[src/rtl/mem_ctrl.sv]
`default_nettype none
// ============================================================================
// mem_ctrl : byte-serial memory responder for fetch and load/store ports
// Rev 1.0
// ============================================================================
module mem_ctrl #(
  parameter int unsigned ADDR_W = 32,
  parameter logic [1:0]  IO_HI  = 2'b11
) (
  input  logic              clk,
  input  logic              rst,
  input  logic              rdy,
  input  logic              enable_from_if,
  input  logic [ADDR_W-1:0] addr_from_if,
  output logic              ok_to_if,
  output logic [31:0]       ins_to_if,
  input  logic              enable_from_lsb,
  input  logic              wr_from_lsb,
  input  logic [ADDR_W-1:0] addr_from_lsb,
  input  logic [2:0]        size_from_lsb,
  input  logic [31:0]       data_from_lsb,
  output logic              ok_to_lsb,
  output logic [31:0]       data_to_lsb,
  input  logic [7:0]        mem_din,
  output logic [7:0]        mem_dout,
  output logic [ADDR_W-1:0] mem_a,
  output logic              mem_wr,
  input  logic              io_buffer_full
);

  typedef enum logic [1:0] {
    IDLE  = 2'd0,
    READ  = 2'd1,
    WRITE = 2'd2,
    DONE  = 2'd3
  } state_t;

  state_t              state_q, state_d;
  logic [2:0]          cnt_q, cnt_d;
  logic [2:0]          size_q, size_d;
  logic [ADDR_W-1:0]   addr_q, addr_d;
  logic [31:0]         wdata_q, wdata_d;
  logic [31:0]         buf_q, buf_d;
  logic                src_lsb_q, src_lsb_d;
  logic [ADDR_W-1:0]   mem_a_q, mem_a_d;
  logic [7:0]          mem_dout_q, mem_dout_d;
  logic                mem_wr_q, mem_wr_d;
  logic                ok_if_q, ok_if_d;
  logic                ok_lsb_q, ok_lsb_d;
  logic [31:0]         ins_q, ins_d;
  logic [31:0]         ldata_q, ldata_d;
  logic                rdy_q;
  logic [7:0]          din_hold_q;

  logic                io_stall;
  logic [7:0]          din;
  logic [1:0]          rd_idx;

  assign io_stall = (addr_q[17:16] == IO_HI) && io_buffer_full;
  // After a freeze mem_a has not moved, so the byte for the previous address
  // is the one captured on the first frozen cycle.
  assign din      = rdy_q ? mem_din : din_hold_q;
  assign rd_idx   = 2'(cnt_q - 3'd2);

  always_comb begin
    state_d    = state_q;
    cnt_d      = cnt_q;
    size_d     = size_q;
    addr_d     = addr_q;
    wdata_d    = wdata_q;
    buf_d      = buf_q;
    src_lsb_d  = src_lsb_q;
    mem_a_d    = mem_a_q;
    mem_dout_d = mem_dout_q;
    mem_wr_d   = mem_wr_q;
    ok_if_d    = 1'b0;
    ok_lsb_d   = 1'b0;
    ins_d      = ins_q;
    ldata_d    = ldata_q;
    case (state_q)
      IDLE: begin
        if (enable_from_lsb) begin
          addr_d    = addr_from_lsb;
          size_d    = size_from_lsb;
          wdata_d   = data_from_lsb;
          src_lsb_d = 1'b1;
          cnt_d     = 3'd1;
          buf_d     = '0;
          mem_a_d   = addr_from_lsb;
          if (wr_from_lsb) begin
            state_d    = WRITE;
            mem_wr_d   = 1'b1;
            mem_dout_d = data_from_lsb[7:0];
          end else begin
            state_d = READ;
          end
        end else if (enable_from_if) begin
          addr_d    = addr_from_if;
          size_d    = 3'd4;
          src_lsb_d = 1'b0;
          cnt_d     = 3'd1;
          buf_d     = '0;
          mem_a_d   = addr_from_if;
          state_d   = READ;
        end
      end
      READ: begin
        cnt_d   = 3'(cnt_q + 3'd1);
        mem_a_d = (cnt_q < size_q) ? addr_q + ADDR_W'(cnt_q) : '0;
        if (cnt_q >= 3'd2)
          buf_d[{rd_idx, 3'b000} +: 8] = din;
        if (cnt_q == 3'(size_q + 3'd1)) begin
          state_d = DONE;
          if (src_lsb_q) begin
            ok_lsb_d = 1'b1;
            ldata_d  = buf_d;
          end else begin
            ok_if_d = 1'b1;
            ins_d   = buf_d;
          end
        end
      end
      WRITE: begin
        if (!io_stall) begin
          if (cnt_q < size_q) begin
            mem_a_d    = addr_q + ADDR_W'(cnt_q);
            mem_dout_d = wdata_q[{cnt_q[1:0], 3'b000} +: 8];
            cnt_d      = 3'(cnt_q + 3'd1);
          end else begin
            mem_wr_d   = 1'b0;
            mem_a_d    = '0;
            mem_dout_d = '0;
            ok_lsb_d   = 1'b1;
            state_d    = DONE;
          end
        end
      end
      default: begin
        state_d    = IDLE;
        cnt_d      = '0;
        mem_a_d    = '0;
        mem_wr_d   = 1'b0;
        mem_dout_d = '0;
      end
    endcase
  end

  always_ff @(posedge clk) begin
    if (rst) begin
      state_q    <= IDLE;
      cnt_q      <= '0;
      size_q     <= '0;
      addr_q     <= '0;
      wdata_q    <= '0;
      buf_q      <= '0;
      src_lsb_q  <= 1'b0;
      mem_a_q    <= '0;
      mem_dout_q <= '0;
      mem_wr_q   <= 1'b0;
      ok_if_q    <= 1'b0;
      ok_lsb_q   <= 1'b0;
      ins_q      <= '0;
      ldata_q    <= '0;
      rdy_q      <= 1'b1;
      din_hold_q <= '0;
    end else begin
      rdy_q <= rdy;
      if (!rdy && rdy_q)
        din_hold_q <= mem_din;
      if (rdy) begin
        state_q    <= state_d;
        cnt_q      <= cnt_d;
        size_q     <= size_d;
        addr_q     <= addr_d;
        wdata_q    <= wdata_d;
        buf_q      <= buf_d;
        src_lsb_q  <= src_lsb_d;
        mem_a_q    <= mem_a_d;
        mem_dout_q <= mem_dout_d;
        mem_wr_q   <= mem_wr_d;
        ok_if_q    <= ok_if_d;
        ok_lsb_q   <= ok_lsb_d;
        ins_q      <= ins_d;
        ldata_q    <= ldata_d;
      end
    end
  end

  assign mem_wr      = mem_wr_q && rdy && !((state_q == WRITE) && io_stall);
  assign mem_a       = mem_a_q;
  assign mem_dout    = mem_dout_q;
  assign ok_to_if    = ok_if_q;
  assign ok_to_lsb   = ok_lsb_q;
  assign ins_to_if   = ins_q;
  assign data_to_lsb = ldata_q;

endmodule
`default_nettype wire

[config.mk]
export PLATFORM = asap7
export DESIGN_NAME = mem_ctrl
export DESIGN_NICKNAME = d
export VERILOG_FILES = /design/src/rtl/mem_ctrl.sv
export SDC_FILE = /design/constraint.sdc
export NUM_CORES = 1
export LEC_CHECK = 0
export BUFFER_PORTS_ARGS = -buffer_cell BUFx4_ASAP7_75t_R
export CAP_MARGIN = 20
export CORE_UTILIZATION = 52
export CORNER = WC
export CTS_CLUSTER_SIZE = 28
export DETAILED_ROUTE_END_ITERATION = 8
export GPL_ROUTABILITY_DRIVEN = 0
export PLACE_DENSITY = 0.78
export SKIP_CTS_REPAIR_TIMING = 1
export SYNTH_ARGS = -nofsm -noshare
export SYNTH_HDL_FRONTEND = slang
export SYNTH_SLANG_ARGS = --single-unit
[constraint.sdc]
# times in ps, capacitances in fF
create_clock -name clk -period 560 [get_ports clk]
set_input_delay 112 -clock clk [delete_from_list [all_inputs] [get_ports clk]]
set_output_delay 112 -clock clk [all_outputs]
set_load 1 [all_outputs]
### Yosys cells after proc, flatten, opt, wreduce, memory -nomap -nowiden

Cells that the tools add are included.

| cells by class | value |
|---|---|
| add/subtract/negate cells | 5 |
| equal/unequal tests | 11 |
| reductions and logical operators | 20 |
| $lt $le $gt $ge | 2 |
| shifts and indexed selects | 3 |
| mux-type cells | 45 |
| bitwise operators | 2 |

Operator list:

| kind | number |
|---|---|
| 32-bit 2-to-1 mux | 7 |
| 32-bit case mux with 3 select lines | 1 |
| 32-bit case mux with 2 select lines | 1 |
| 8-bit 2-to-1 mux | 5 |
| 32-bit by 3-bit adder with 32-bit output | 1 |
| 32-bit bitwise mux | 1 |
| 8-bit by 7-bit variable shift with 32-bit output (first input constant) | 1 |
| 32-bit by 6-bit variable part select with 8-bit output | 1 |
| 8-bit by 7-bit variable part select with 32-bit output | 1 |
| 8-bit case mux with 3 select lines | 1 |
| 3-bit 2-to-1 mux | 6 |
| 1-bit 2-to-1 mux | 13 |
| 2-bit 2-to-1 mux | 6 |
| 2-bit inequality test (second input constant) | 6 |
| 3-bit AND reduction | 4 |
| 4-bit AND reduction | 3 |
| 5-bit AND reduction | 2 |
| 3-bit case mux with 3 select lines | 1 |
| 5-bit negation with 7-bit output | 1 |
| 3-bit by 1-bit adder with 3-bit output (second input constant) | 2 |
| 2-bit case mux with 3 select lines | 1 |
| 6-bit AND reduction | 1 |
| 1-bit logical AND | 5 |
| 2-bit == test (second input constant) | 2 |
| other kinds (12) | 15 |

| storage, ports and cells | value |
|---|---|
| output and inout port bits | 107 |
| bits in registers | 221 |
| word-level logic and storage cells | 104 |

### Longest topological paths before layout

Gate-level depths: netlist of the first run.

| depth | value |
|---|---|
| depth in word-level cells | 6 |
| mapped depth | 11 |
| mapped depth without buffers | 8 |

### Least setup slack after synthesis of the first run

No wires, ideal clock.

| timing path | value |
|---|---|
| path kind | flip-flop to flip-flop |
| start point | reg cnt_q[0] |
| end point | reg mem_a_q[14], in the netlist mem_a[14] |
| cell stages (with the launch flop) | 12 |
| arrival time | 618.4 ps |
| period minus slack after synthesis | 645.9 ps |
| path slack | -85.9 ps |
| path through | DFFHQNx1 > BUFx2 > BUFx2 > NOR2x1 > FAx1 > MAJx2 > OR3x1 > OR5x2 > XOR2x2 > AO221x1 > OA211x2 > BUFx2 |

| on the way | value |
|---|---|
| cells in the longest elaborated chain, start to end | 4 |
| elaborated cells between the ends (all ways) | 5 |
| classes of those cells | 1 x add/sub; 1 x order compare; 3 x mux |

RTL lines:

| what | RTL line | RTL |
|---|---|---|
| from (decl) | 39 | `logic [2:0] cnt_q, cnt_d;` |
| from (signal assigned) | 172 | `cnt_q <= cnt_d;` |
| 32-bit by 3-bit adder with 32-bit output or 3-bit less-than comparator (tied branches) | 109, 126, 125 |  |
| 32-bit 2-to-1 mux (*) | 109, 125 |  |
| 32-bit 2-to-1 mux | 124 | `if (!io_stall) begin` |
| 32-bit case mux with 3 select lines (*) | 80 | `case (state_q)` |
| to (signal assigned) | 178 | `mem_a_q <= mem_a_d;` |
| to (decl) | 45 | `logic [ADDR_W-1:0] mem_a_q, mem_a_d;` |

Mark *: on every way between the ends. The rest lies on a longest branch, timed or not. The select of a mux whose other input is x is not followed.
A chain may end at the register's enable or synchronous reset.

### Worst setup path in the final report of the first run

| timing path | value |
|---|---|
| start point | reg addr_q[16] |
| end point | out mem_wr |

| on the way | value |
|---|---|
| cells in the longest elaborated chain, start to end | 5 |

RTL lines:

| what | RTL line | RTL |
|---|---|---|
| from (decl) | 41 | `logic [ADDR_W-1:0] addr_q, addr_d;` |
| from (signal assigned) | 174 | `addr_q <= addr_d;` |
| 2-bit == test | 59 | `assign io_stall = (addr_q[17:16] == IO_HI) && io_buffer_full;` |
| 1-bit logical AND | 59 |  |
| 1-bit logical AND | 189 | `assign mem_wr = mem_wr_q && rdy && !((state_q == WRITE) && io_stall);` |
| 1-bit zero test | 189 |  |
| 1-bit logical AND | 189 |  |
| to (decl) | 27 | `output logic mem_wr,` |

No other way between the ends.

==> results of run 1 <==
-- cells in the mapped netlist (2+ instances only) --
library cell / number / area, um2
OAI22x1: 33 / 4.81
BUFx2: 249 / 18.2
OR3x1: 27 / 2.36
OR2x2: 31 / 2.71
AO221x1: 31 / 4.52
OR4x2: 2 / 0.233
XNOR2x2: 4 / 0.642
OAI21x1: 23 / 2.68
AND3x1: 13 / 1.14
AO32x1: 7 / 0.816
AND2x2: 76 / 6.65
OR5x1: 7 / 0.816
OA21x2: 57 / 5.82
AO22x1: 2 / 0.262
AO21x1: 57 / 4.99
OR5x2: 2 / 0.262
INVx1: 133 / 5.82
DFFHQNx1: 221 / 64.4
BUFx3: 12 / 1.05
OR3x2: 2 / 0.204
AO211x2: 2 / 0.467
OR4x1: 12 / 1.22
BUFx6f: 7 / 1.02
OA211x2: 172 / 20.1
NAND2x1: 196 / 17.1
AOI21x1: 4 / 0.467
XOR2x2: 21 / 3.37
NOR2x1: 13 / 1.14
-- cells by family after synthesis --
logic type / after synthesis
buffers and inverters: 402
XOR/XNOR: 25
AND/OR/NAND/NOR: 383
AO/OA/AOI/OAI: 393
flip-flops: 221
adder cells (fa/ha/maj): 2
-- sequential cells by signal, summed over array words and instances (netlist names) --
| signal | cells |
|---|---|
| state_q | 2 |
| size_q | 3 |
| data_to_lsb | 32 |
| mem_wr_q | 1 |
| cnt_q | 3 |
| buf_q | 32 |
| ok_to_lsb | 1 |
| din_hold_q | 8 |
| src_lsb_q | 1 |
| ok_to_if | 1 |
| ins_to_if | 32 |
| mem_a | 32 |
| addr_q | 32 |
| wdata_q | 32 |
| rdy_q | 1 |
| mem_dout | 8 |
-- path summary, 6_finish.rpt --
| kind | end | slack (ps) |
|---|---|---|
| max | mem_wr | 20 |
| min | ok_to_lsb | 28 |
| max reg2reg | data_to_lsb[2] | 25 |
| min reg2reg | ok_to_if | 81 |
-- power groups by stage --
stage	logic, uW	clock network (uW)	registers [uW]
floorplan	139	0	425
global placement	165	0	425
detailed placement	166	0	425
CTS	167	333	413
global route	176	346	414
finish	167	332	413
-- critical path: stages, from the launching register on --
cell	delay [ps]
DFFHQNx1	79
BUFx3	35
OR3x1	55
OA21x2	50
AND2x2	37
BUFx6f	25
-- final cells by class --
cell class,instances,area [um2]
multi-input cells,803,84.4
well taps,134,3.91
inverters,133,5.88
repair buffers,269,26.8
fillers,1663,138
clock buffers,48,7.65
flip-flops and latches,221,64.5
-- metrics by stage --
step	setup slack (ps)	hold WS, ps
after detailed placement	35.2	79.6
after global routing	-4.96	17.6
final	19.7	27.7
after CTS	-30.1	2.03
after global placement	42.7	77.4
after floorplan	-38.2	75.0
-- per-layer routing --
| metal | global-route usage, % | vias to the layer above | wire [um] |
|---|---|---|---|
| M5 | 2.65 | 0 | 151 |
| M2 | 22.6 | 6316 | 1290 |
| M6 | 0 | 0 | 0 |
| M3 | 19.8 | 701 | 1650 |
| M7 | 0 | - | 0 |
| M4 | 2.99 | 141 | 368 |
| M1 | - | 4737 | - |
==> qor.yml, run 1 <==
power:
  power.internal_uw: 688
  combPwrFrac_pct: 18.3
  finalPower_uw: 912
  p_sw_uw: 222
  switching_share_pct: 24.3
  p_leak_uw: 2.78
  clkPwrFrac_pct: 36.4
  p_per_area_mw_per_mm2: 4730
  peakVddDrop_mv: 1.93
  p_seq_share_pct: 45.3
critical_path:
  r2r.worst_path.cells: 7
  timing.critical_path.from: "addr_q[16]"
  end_kind: "primary output"
  cp.required_ps: 448
  crit_arrival_ps: 428
  cp_max_fo: 5
  cp-start-kind: "flip-flop"
  r2r_start: "cnt_q[1]"
  path_class: "flip-flop to primary output"
timing:
  skew_ps: 12.7
  finalCriticalPeriod_ps: 540
  finalCritPeriodShare_pct: 96.5
  fmax_ghz: 1.85
  rsz0062_at_grt: "true"
  setup_tns_ps: 0
  tightest_slew_ps: 228
  setup-violations-final: 0
  finalMaxSlewViolations: 0
  hold_viol: 0
  relSlewSlack_pct: 28.6
routing:
  routedWlPerCell_um: 2.16
  ant_nets: 0
  drc_errors: 0
  via_per_inst: 7.40
  vias: 11900
  finalWirelength_mm: 3.47
  drt-initial-drc-count: 343
  firstDrtPassIters: 4
flow_run:
  drv_cap: 0
placed_design:
  place_area_um2: 185
  portBuffers: 220
  place_hpwl_mm: 2.51
  placed_cells: 1554
final_layout:
  final_cells: 1608
  final_util_pct: 58.3
  num_antenna_cells: 0
  nets: 1571
  final_common_cell: "BUFx4"
  area_delta_synth_final_pct: 10.4
  final_cell_mix: "BUFx4, DFFHQNx1, NAND2x1, OA211x2, INVx1"
  fin_area_um2: 193
  layout-drive-gt1-share_pct: 47.2
global_routing:
  grt_pass1_wl_mm: 5.40
  grt_usage_pct: 9.85
  overflow: 0
  grt_start_max_net_pins: 67
  grt_pass1_vias: 10900
floorplan:
  io_pins: 221
  die_w_um: 20.3
  core_area_um2: 331
  die_y_um: 20.3
  rows: 67
  start_util_pct: 52.8
  dieArea_um2: 414
synth:
  synth_comb_area_leader: "compound AO/OA/AOI/OAI gates"
  synth-simple-area-share_pct: 19.5
  synth_cell_types: 38
  async_reset_ff_share_pct: 0
  syn_inst: 1426
  syn_area_um2: 175
  ys_ff_latch: 221
  syn_nets: 1541
  synthXorXnorAreaFrac_pct: 2.29
  ys_warn_count: 1
  ys_seq_area_share_pct: 36.9
  synthFlopType: "DFFHQNx1"
  synth-compound-area-share_pct: 26.2
  syn_avg_cell_area_um2: 0.123
  yosys.area_share.adder_pct: 0.192
worst_hold_path:
  holdPathStages: 3
  hold_path.class: "input pin to flip-flop"
  hold_start: "rdy"
run_status:
  status: "finished clean"
clock_tree:
  htree_levels: 1
  clk_pin_slew_ps: 23
  cts_tree: "done"
  clock_sinks: 221
  cts_buffer_depth: 3
  clockRootBuffer: "BUFx4"
  cts_made_buffers: 28
  clock_latency_ps: 145
No activity file was read; power rests on OpenSTA's default activity.
==> inputs of run 2 (changes only) <==
==> config.mk (replaced) <==
export PLATFORM = asap7
export DESIGN_NAME = mem_ctrl
export DESIGN_NICKNAME = d
export VERILOG_FILES = /design/src/rtl/mem_ctrl.sv
export SDC_FILE = /design/constraint.sdc
export NUM_CORES = 1
export LEC_CHECK = 0
export CAP_MARGIN = 20
export CORE_UTILIZATION = 58
export CORNER = WC
export CTS_CLUSTER_SIZE = 28
export DETAILED_ROUTE_END_ITERATION = 8
export DONT_BUFFER_PORTS = 1
export GPL_ROUTABILITY_DRIVEN = 0
export PLACE_DENSITY = 0.79
export SKIP_CTS_REPAIR_TIMING = 1
export SYNTH_ARGS = -nofsm -noshare
export SYNTH_HDL_FRONTEND = slang
export SYNTH_SLANG_ARGS = --single-unit
==> constraint.sdc (replaced) <==
# times in ps, capacitances in fF
create_clock -name clk -period 560 [get_ports clk]
set_input_delay 28 -clock clk [delete_from_list [all_inputs] [get_ports clk]]
set_output_delay 28 -clock clk [all_outputs]
set_load 1 [all_outputs]
==> qor.yml, run 2 (synthesis gave the netlist of run 1 again) <==
clock_tree:
  cts_buffer_depth: 3  # unchanged
  clock_latency_ps: 147  # +2 ps
  clk_pin_slew_ps: 25  # +2 ps
  clock_sinks: 221  # unchanged
  cts_tree: "done"
  cts_made_buffers: 27  # -3.6%
  clockRootBuffer: "BUFx4"
  htree_levels: 1  # unchanged
placed_design:
  place_hpwl_mm: 2.35  # -6.5%
  portBuffers: 0  # -100%
  place_area_um2: 162  # -12%
  placed_cells: 1328  # -15%
run_status:
  violations: "negative hold slack"
  status: "complete, but fails checks"
floorplan:
  core_area_um2: 300  # -9.5%
  rows: 64  # -4.5%
  die_y_um: 19.4  # -4.8%
  io_pins: 221  # unchanged
  dieArea_um2: 375  # -9.3%
  die_w_um: 19.4  # -4.8%
  start_util_pct: 58.4  # +5.6 points
final_layout:
  nets: 1620  # +3.1%
  final_util_pct: 63.3  # +5.0 points
  final_common_cell: "BUFx2"
  final_cell_mix: "BUFx2, DFFHQNx1, NAND2x1, OA211x2, INVx1"
  layout-drive-gt1-share_pct: 48.9  # +1.7 points
  seq_area_um2: 64.5  # unchanged
  multiInputGateArea_um2: 84.3  # about the same
  area_delta_synth_final_pct: 8.49
  final_cells: 1654  # +2.9%
  fill_cells: 1498  # -9.9%
  fin_area_um2: 190  # -1.8%
  num_antenna_cells: 0  # unchanged
timing:
  fmax_ghz: 1.86  # +0.67%
  rsz0062_at_grt: "false"
  relSlewSlack_pct: 13.0  # -16 points
  finalCriticalPeriod_ps: 537  # -3.61 ps
  tightest_slew_ps: 278  # +50.0 ps
  skew_ps: 14.6  # +1.84 ps
  setup-violations-final: 0  # unchanged
  whs_ps: -37.8  # -65.5 ps
  finalMaxSlewViolations: 0  # unchanged
  finalCritPeriodShare_pct: 95.8  # -0.64 points
  hold_viol: 18  # +18
power:
  peakVddDrop_mv: 1.41  # -27%
  p_leak_uw: 2.52  # -9.4%
  p_per_area_mw_per_mm2: 4760  # +0.69%
critical_path:
  cp-start-kind: "flip-flop"
  end_kind: "flip-flop"
  crit_chain: "BUFx3, OA211x2, OA31x2, AND2x2, BUFx3, AO221x1, OA211x2"
  cp_num_buf_inv: 2  # unchanged
  cpMaxStageDelayCell: "DFFHQNx2"
  regToRegSetupSlack_ps: 23  # -2 ps
  critPathMaxStageDelay_ps: 107  # +28 ps
  cp.required_ps: 689  # +241 ps
  path_delay_family: "compound AO/OA/AOI/OAI gates"
  cp_max_fo: 28  # +23
  path_class: "flip-flop to flip-flop"
  crit_arrival_ps: 665  # +237 ps
global_routing:
  grt_usage_pct: 10.6  # +0.74 points
  grt_start_max_net_pins: 105  # +57%
  grt_pass1_wl_mm: 5.16  # -4.4%
  overflow: 0  # unchanged
  grt_pass1_vias: 10200  # -6.6%
flow_run:
  drv_cap: 0  # unchanged
routing:
  via_per_inst: 7.57  # +2.4%
  dr_wl_m3_mm: 1.78  # +7.7%
  finalWirelength_mm: 3.64  # +4.9%
  m2_length_mm: 1.29  # -0.46%
  wl_m4_um: 420  # +14%
  vias: 12500  # +5.3%
  firstDrtPassIters: 4  # unchanged
  routedWlPerCell_um: 2.20  # +2.0%
  drt-initial-drc-count: 461  # +34%
  drc_errors: 0  # unchanged
  ant_nets: 0  # unchanged
worst_hold_path:
  hold_path.class: "input pin to flip-flop"
==> run 2: path summary, 6_finish.rpt <==
check | end | cells past startpoint | start
worst max-delay path | mem_a[0] | 7 | cnt_q[1]
worst min-delay path | wdata_q[13] | 3 | data_from_lsb[13]
worst max register to register | mem_a[0] | 7 | cnt_q[1]
worst min register to register | mem_a[27] | 1 | mem_a[27]
==> run 2: power breakdown <==
part           internal, uW  switching [uW]
clock                   186             133
sequential              398            14.7
combinational          87.4            80.3
==> run 2: per-stage QoR <==
step | hold WS, ps | power [uW] | TNS [ps] | worst slack (ps)
after floorplan | 47.2 | 564 | -47.8 | -38.2
after global placement | 23.0 | 558 | 0 | 34.9
after detailed placement | 23.3 | 559 | 0 | 31.7
after CTS | -136 | 868 | 0 | 27.5
after global routing | -47.9 | 927 | 0 | 5.71
final | -37.8 | 902 | 0 | 23.3
==> run 2: final cells by class <==
class                   instances  share of cell area (%)
clock buffers                  49                    3.82
clock inverters                 1                  0.0384
inverters                     133                    3.10
multi-input cells             803                    44.4
flip-flops and latches        221                    34.0
well taps                     128                    1.97
repair buffers                319                    12.7
==> run 2: worst reg2reg max path, stage delays in order, from the launching register on <==
cell	delay (ps)
DFFHQNx2	107
BUFx3	71
OA211x2	73
OA31x2	49
AND2x2	62
BUFx3	55
AO221x1	48
OA211x2	54
==> run 2: per-layer routing <==
metal	vias to the layer above	track usage [%]	share of wire, %
M7	-	0	0
M6	0	0	0
M5	0	2.83	4.0
M4	168	3.94	12
M3	848	20.6	49
M2	6674	24.4	35
M1	4837	-	-
==> inputs of run 3 (changes only) <==
--- a/config.mk
+++ b/config.mk
@@ -6,13 +6,13 @@
 export NUM_CORES = 1
 export LEC_CHECK = 0
 export CAP_MARGIN = 20
-export CORE_UTILIZATION = 58
+export CORE_MARGIN = 1
+export CORE_UTILIZATION = 24
 export CORNER = WC
 export CTS_CLUSTER_SIZE = 28
 export DETAILED_ROUTE_END_ITERATION = 8
 export DONT_BUFFER_PORTS = 1
 export GPL_ROUTABILITY_DRIVEN = 0
-export PLACE_DENSITY = 0.79
 export SKIP_CTS_REPAIR_TIMING = 1
 export SYNTH_ARGS = -nofsm -noshare
 export SYNTH_HDL_FRONTEND = slang
==> constraint.sdc (replaced) <==
# times in ps, capacitances in fF
create_clock -name clk -period 650 [get_ports clk]
set_input_delay 32.5 -clock clk [delete_from_list [all_inputs] [get_ports clk]]
set_output_delay 32.5 -clock clk [all_outputs]
set_load 1 [all_outputs]
==> qor.yml, run 3 (synthesis gave the netlist of run 1 again) <==
run_status:
  status: "finished clean"
timing:
  finalMaxSlewViolations: 0  # unchanged
  tightest_slew_ps: 249  # -29.9 ps
  fmax_ghz: 1.73  # -7.2%
  hold_viol: 0  # -18
  rsz0062_at_grt: "false"
  setup-violations-final: 0  # unchanged
  skew_ps: 9.90  # -4.65 ps
  relSlewSlack_pct: 22.3  # +9.3 points
  finalCritPeriodShare_pct: 89.0  # -6.9 points
  setup_tns_ps: 0  # unchanged
  whs_ps: 5.69  # +43.5 ps
  finalCriticalPeriod_ps: 578  # +41.5 ps
power:
  p_per_area_mw_per_mm2: 4250  # -11%
  p_leak_uw: 2.40  # -4.6%
  peakVddDrop_mv: 2.85  # +100%
clock_tree:
  cts_buffer_depth: 3  # unchanged
  clock_sinks: 221  # unchanged
  htree_levels: 1  # unchanged
  cts_made_buffers: 16  # -41%
  cts_tree: "done"
  clk_pin_slew_ps: 24  # about the same
  clockRootBuffer: "BUFx8"
  clock_latency_ps: 120  # -28 ps
routing:
  routedWlPerCell_um: 2.66  # +21%
  vias: 12100  # -3.6%
  ant_nets: 0  # unchanged
  firstDrtPassIters: 4  # unchanged
  via_per_inst: 7.27  # -4.1%
  finalWirelength_mm: 4.42  # +21%
  drc_errors: 0  # unchanged
  drt-initial-drc-count: 259  # -44%
final_layout:
  final_cell_mix: "DFFHQNx1, BUFx2, NAND2x1, OA211x2, INVx1"
  nets: 1520  # -6.2%
  num_antenna_cells: 0  # unchanged
  area_delta_synth_final_pct: 6.71
  layout-drive-gt1-share_pct: 44.8  # -4.1 points
worst_hold_path:
  hold_path.class: "input pin to flip-flop"
global_routing:
  grt_usage_pct: 5.71  # -4.9 points
  grt_pass1_vias: 10000  # -1.4%
  grt_pass1_wl_mm: 6.01  # +17%
  grt_start_max_net_pins: 105  # unchanged
  overflow: 0  # unchanged
critical_path:
  crit_arrival_ps: 677  # +12 ps
  cp.required_ps: 749  # +61 ps
  end_kind: "flip-flop"
  path_class: "flip-flop to flip-flop"
  cp_max_fo: 16  # -43%
  cp-start-kind: "flip-flop"
flow_run:
  drv_cap: 0  # unchanged
floorplan:
  die_w_um: 29.0  # +50%
  die_y_um: 29.0  # +50%
  core_area_um2: 720  # +140%
  io_pins: 221  # unchanged
  dieArea_um2: 840  # +120%
  rows: 99  # +55%
  start_util_pct: 24.3  # -34 points
placed_design:
  place_hpwl_mm: 3.07  # +31%
  portBuffers: 0  # unchanged
==> run 3: changes by cell type in the layout (fill, tap and decap cells not counted), sizes merged <==
cell / change
BUF: -115
CKINVDC: +2
==> run 3: area by class of cell <==
class,count,area [um2]
multi-input cells,803,84.2
clock buffers,23,6.72
flip-flops and latches,221,64.5
clock inverters,3,0.846
well taps,248,7.23
fillers,3127,534
inverters,133,5.89
repair buffers,230,17.2
==> run 3: final timing paths <==
| check | cells after the start | slack [ps] | end | startpoint |
|---|---|---|---|---|
| setup / recovery | 8 | 72 | data_to_lsb[25] | cnt_q[1] |
| hold / removal | 4 | 6 | mem_dout[2] | data_from_lsb[2] |
| setup reg to reg | 8 | 72 | data_to_lsb[25] | cnt_q[1] |
| hold reg to reg | 1 | 79 | ok_to_if | ok_to_if |
==> run 3: layer usage <==
layer  share of wire, %  wire length, um  track usage (%)
M4                   10              450             2.53
M5                  3.9              172             1.88
M7                    0                0                0
M6                    0                0                0
M3                   47             2060             10.7
M2                   39             1730             13.0
==> run 3: power breakdown <==
group / leakage [uW] / switching [uW] / internal (uW)
clock: 0.154 / 124 / 176
sequential: 0.585 / 15.4 / 344
combinational: 1.67 / 65.4 / 66.2
total: 2.40 / 204 / 585
==> run 3: metrics by stage <==
step                      total power [uW]  setup slack (ps)  util (%)  cells  area [um2]
after floorplan                        485              4.06         -   1426         175
after global placement                 481              82.7      22.8   1432         164
after detailed placement               482              69.5      22.8   1432         164
after CTS                              777              70.1      23.8   1458         172
after global routing                   816              50.1      25.9   1661         187
final                                  792              71.8      25.9   1661         187
==> run 3: critical path: stages, from the launching register on <==
cell      delay [ps]
DFFHQNx2         109
INVx2             26
BUFx2             67
AND2x2            50
OR5x1             86
AO211x2           74
BUFx3             67
NAND2x1           26
OA211x2           42
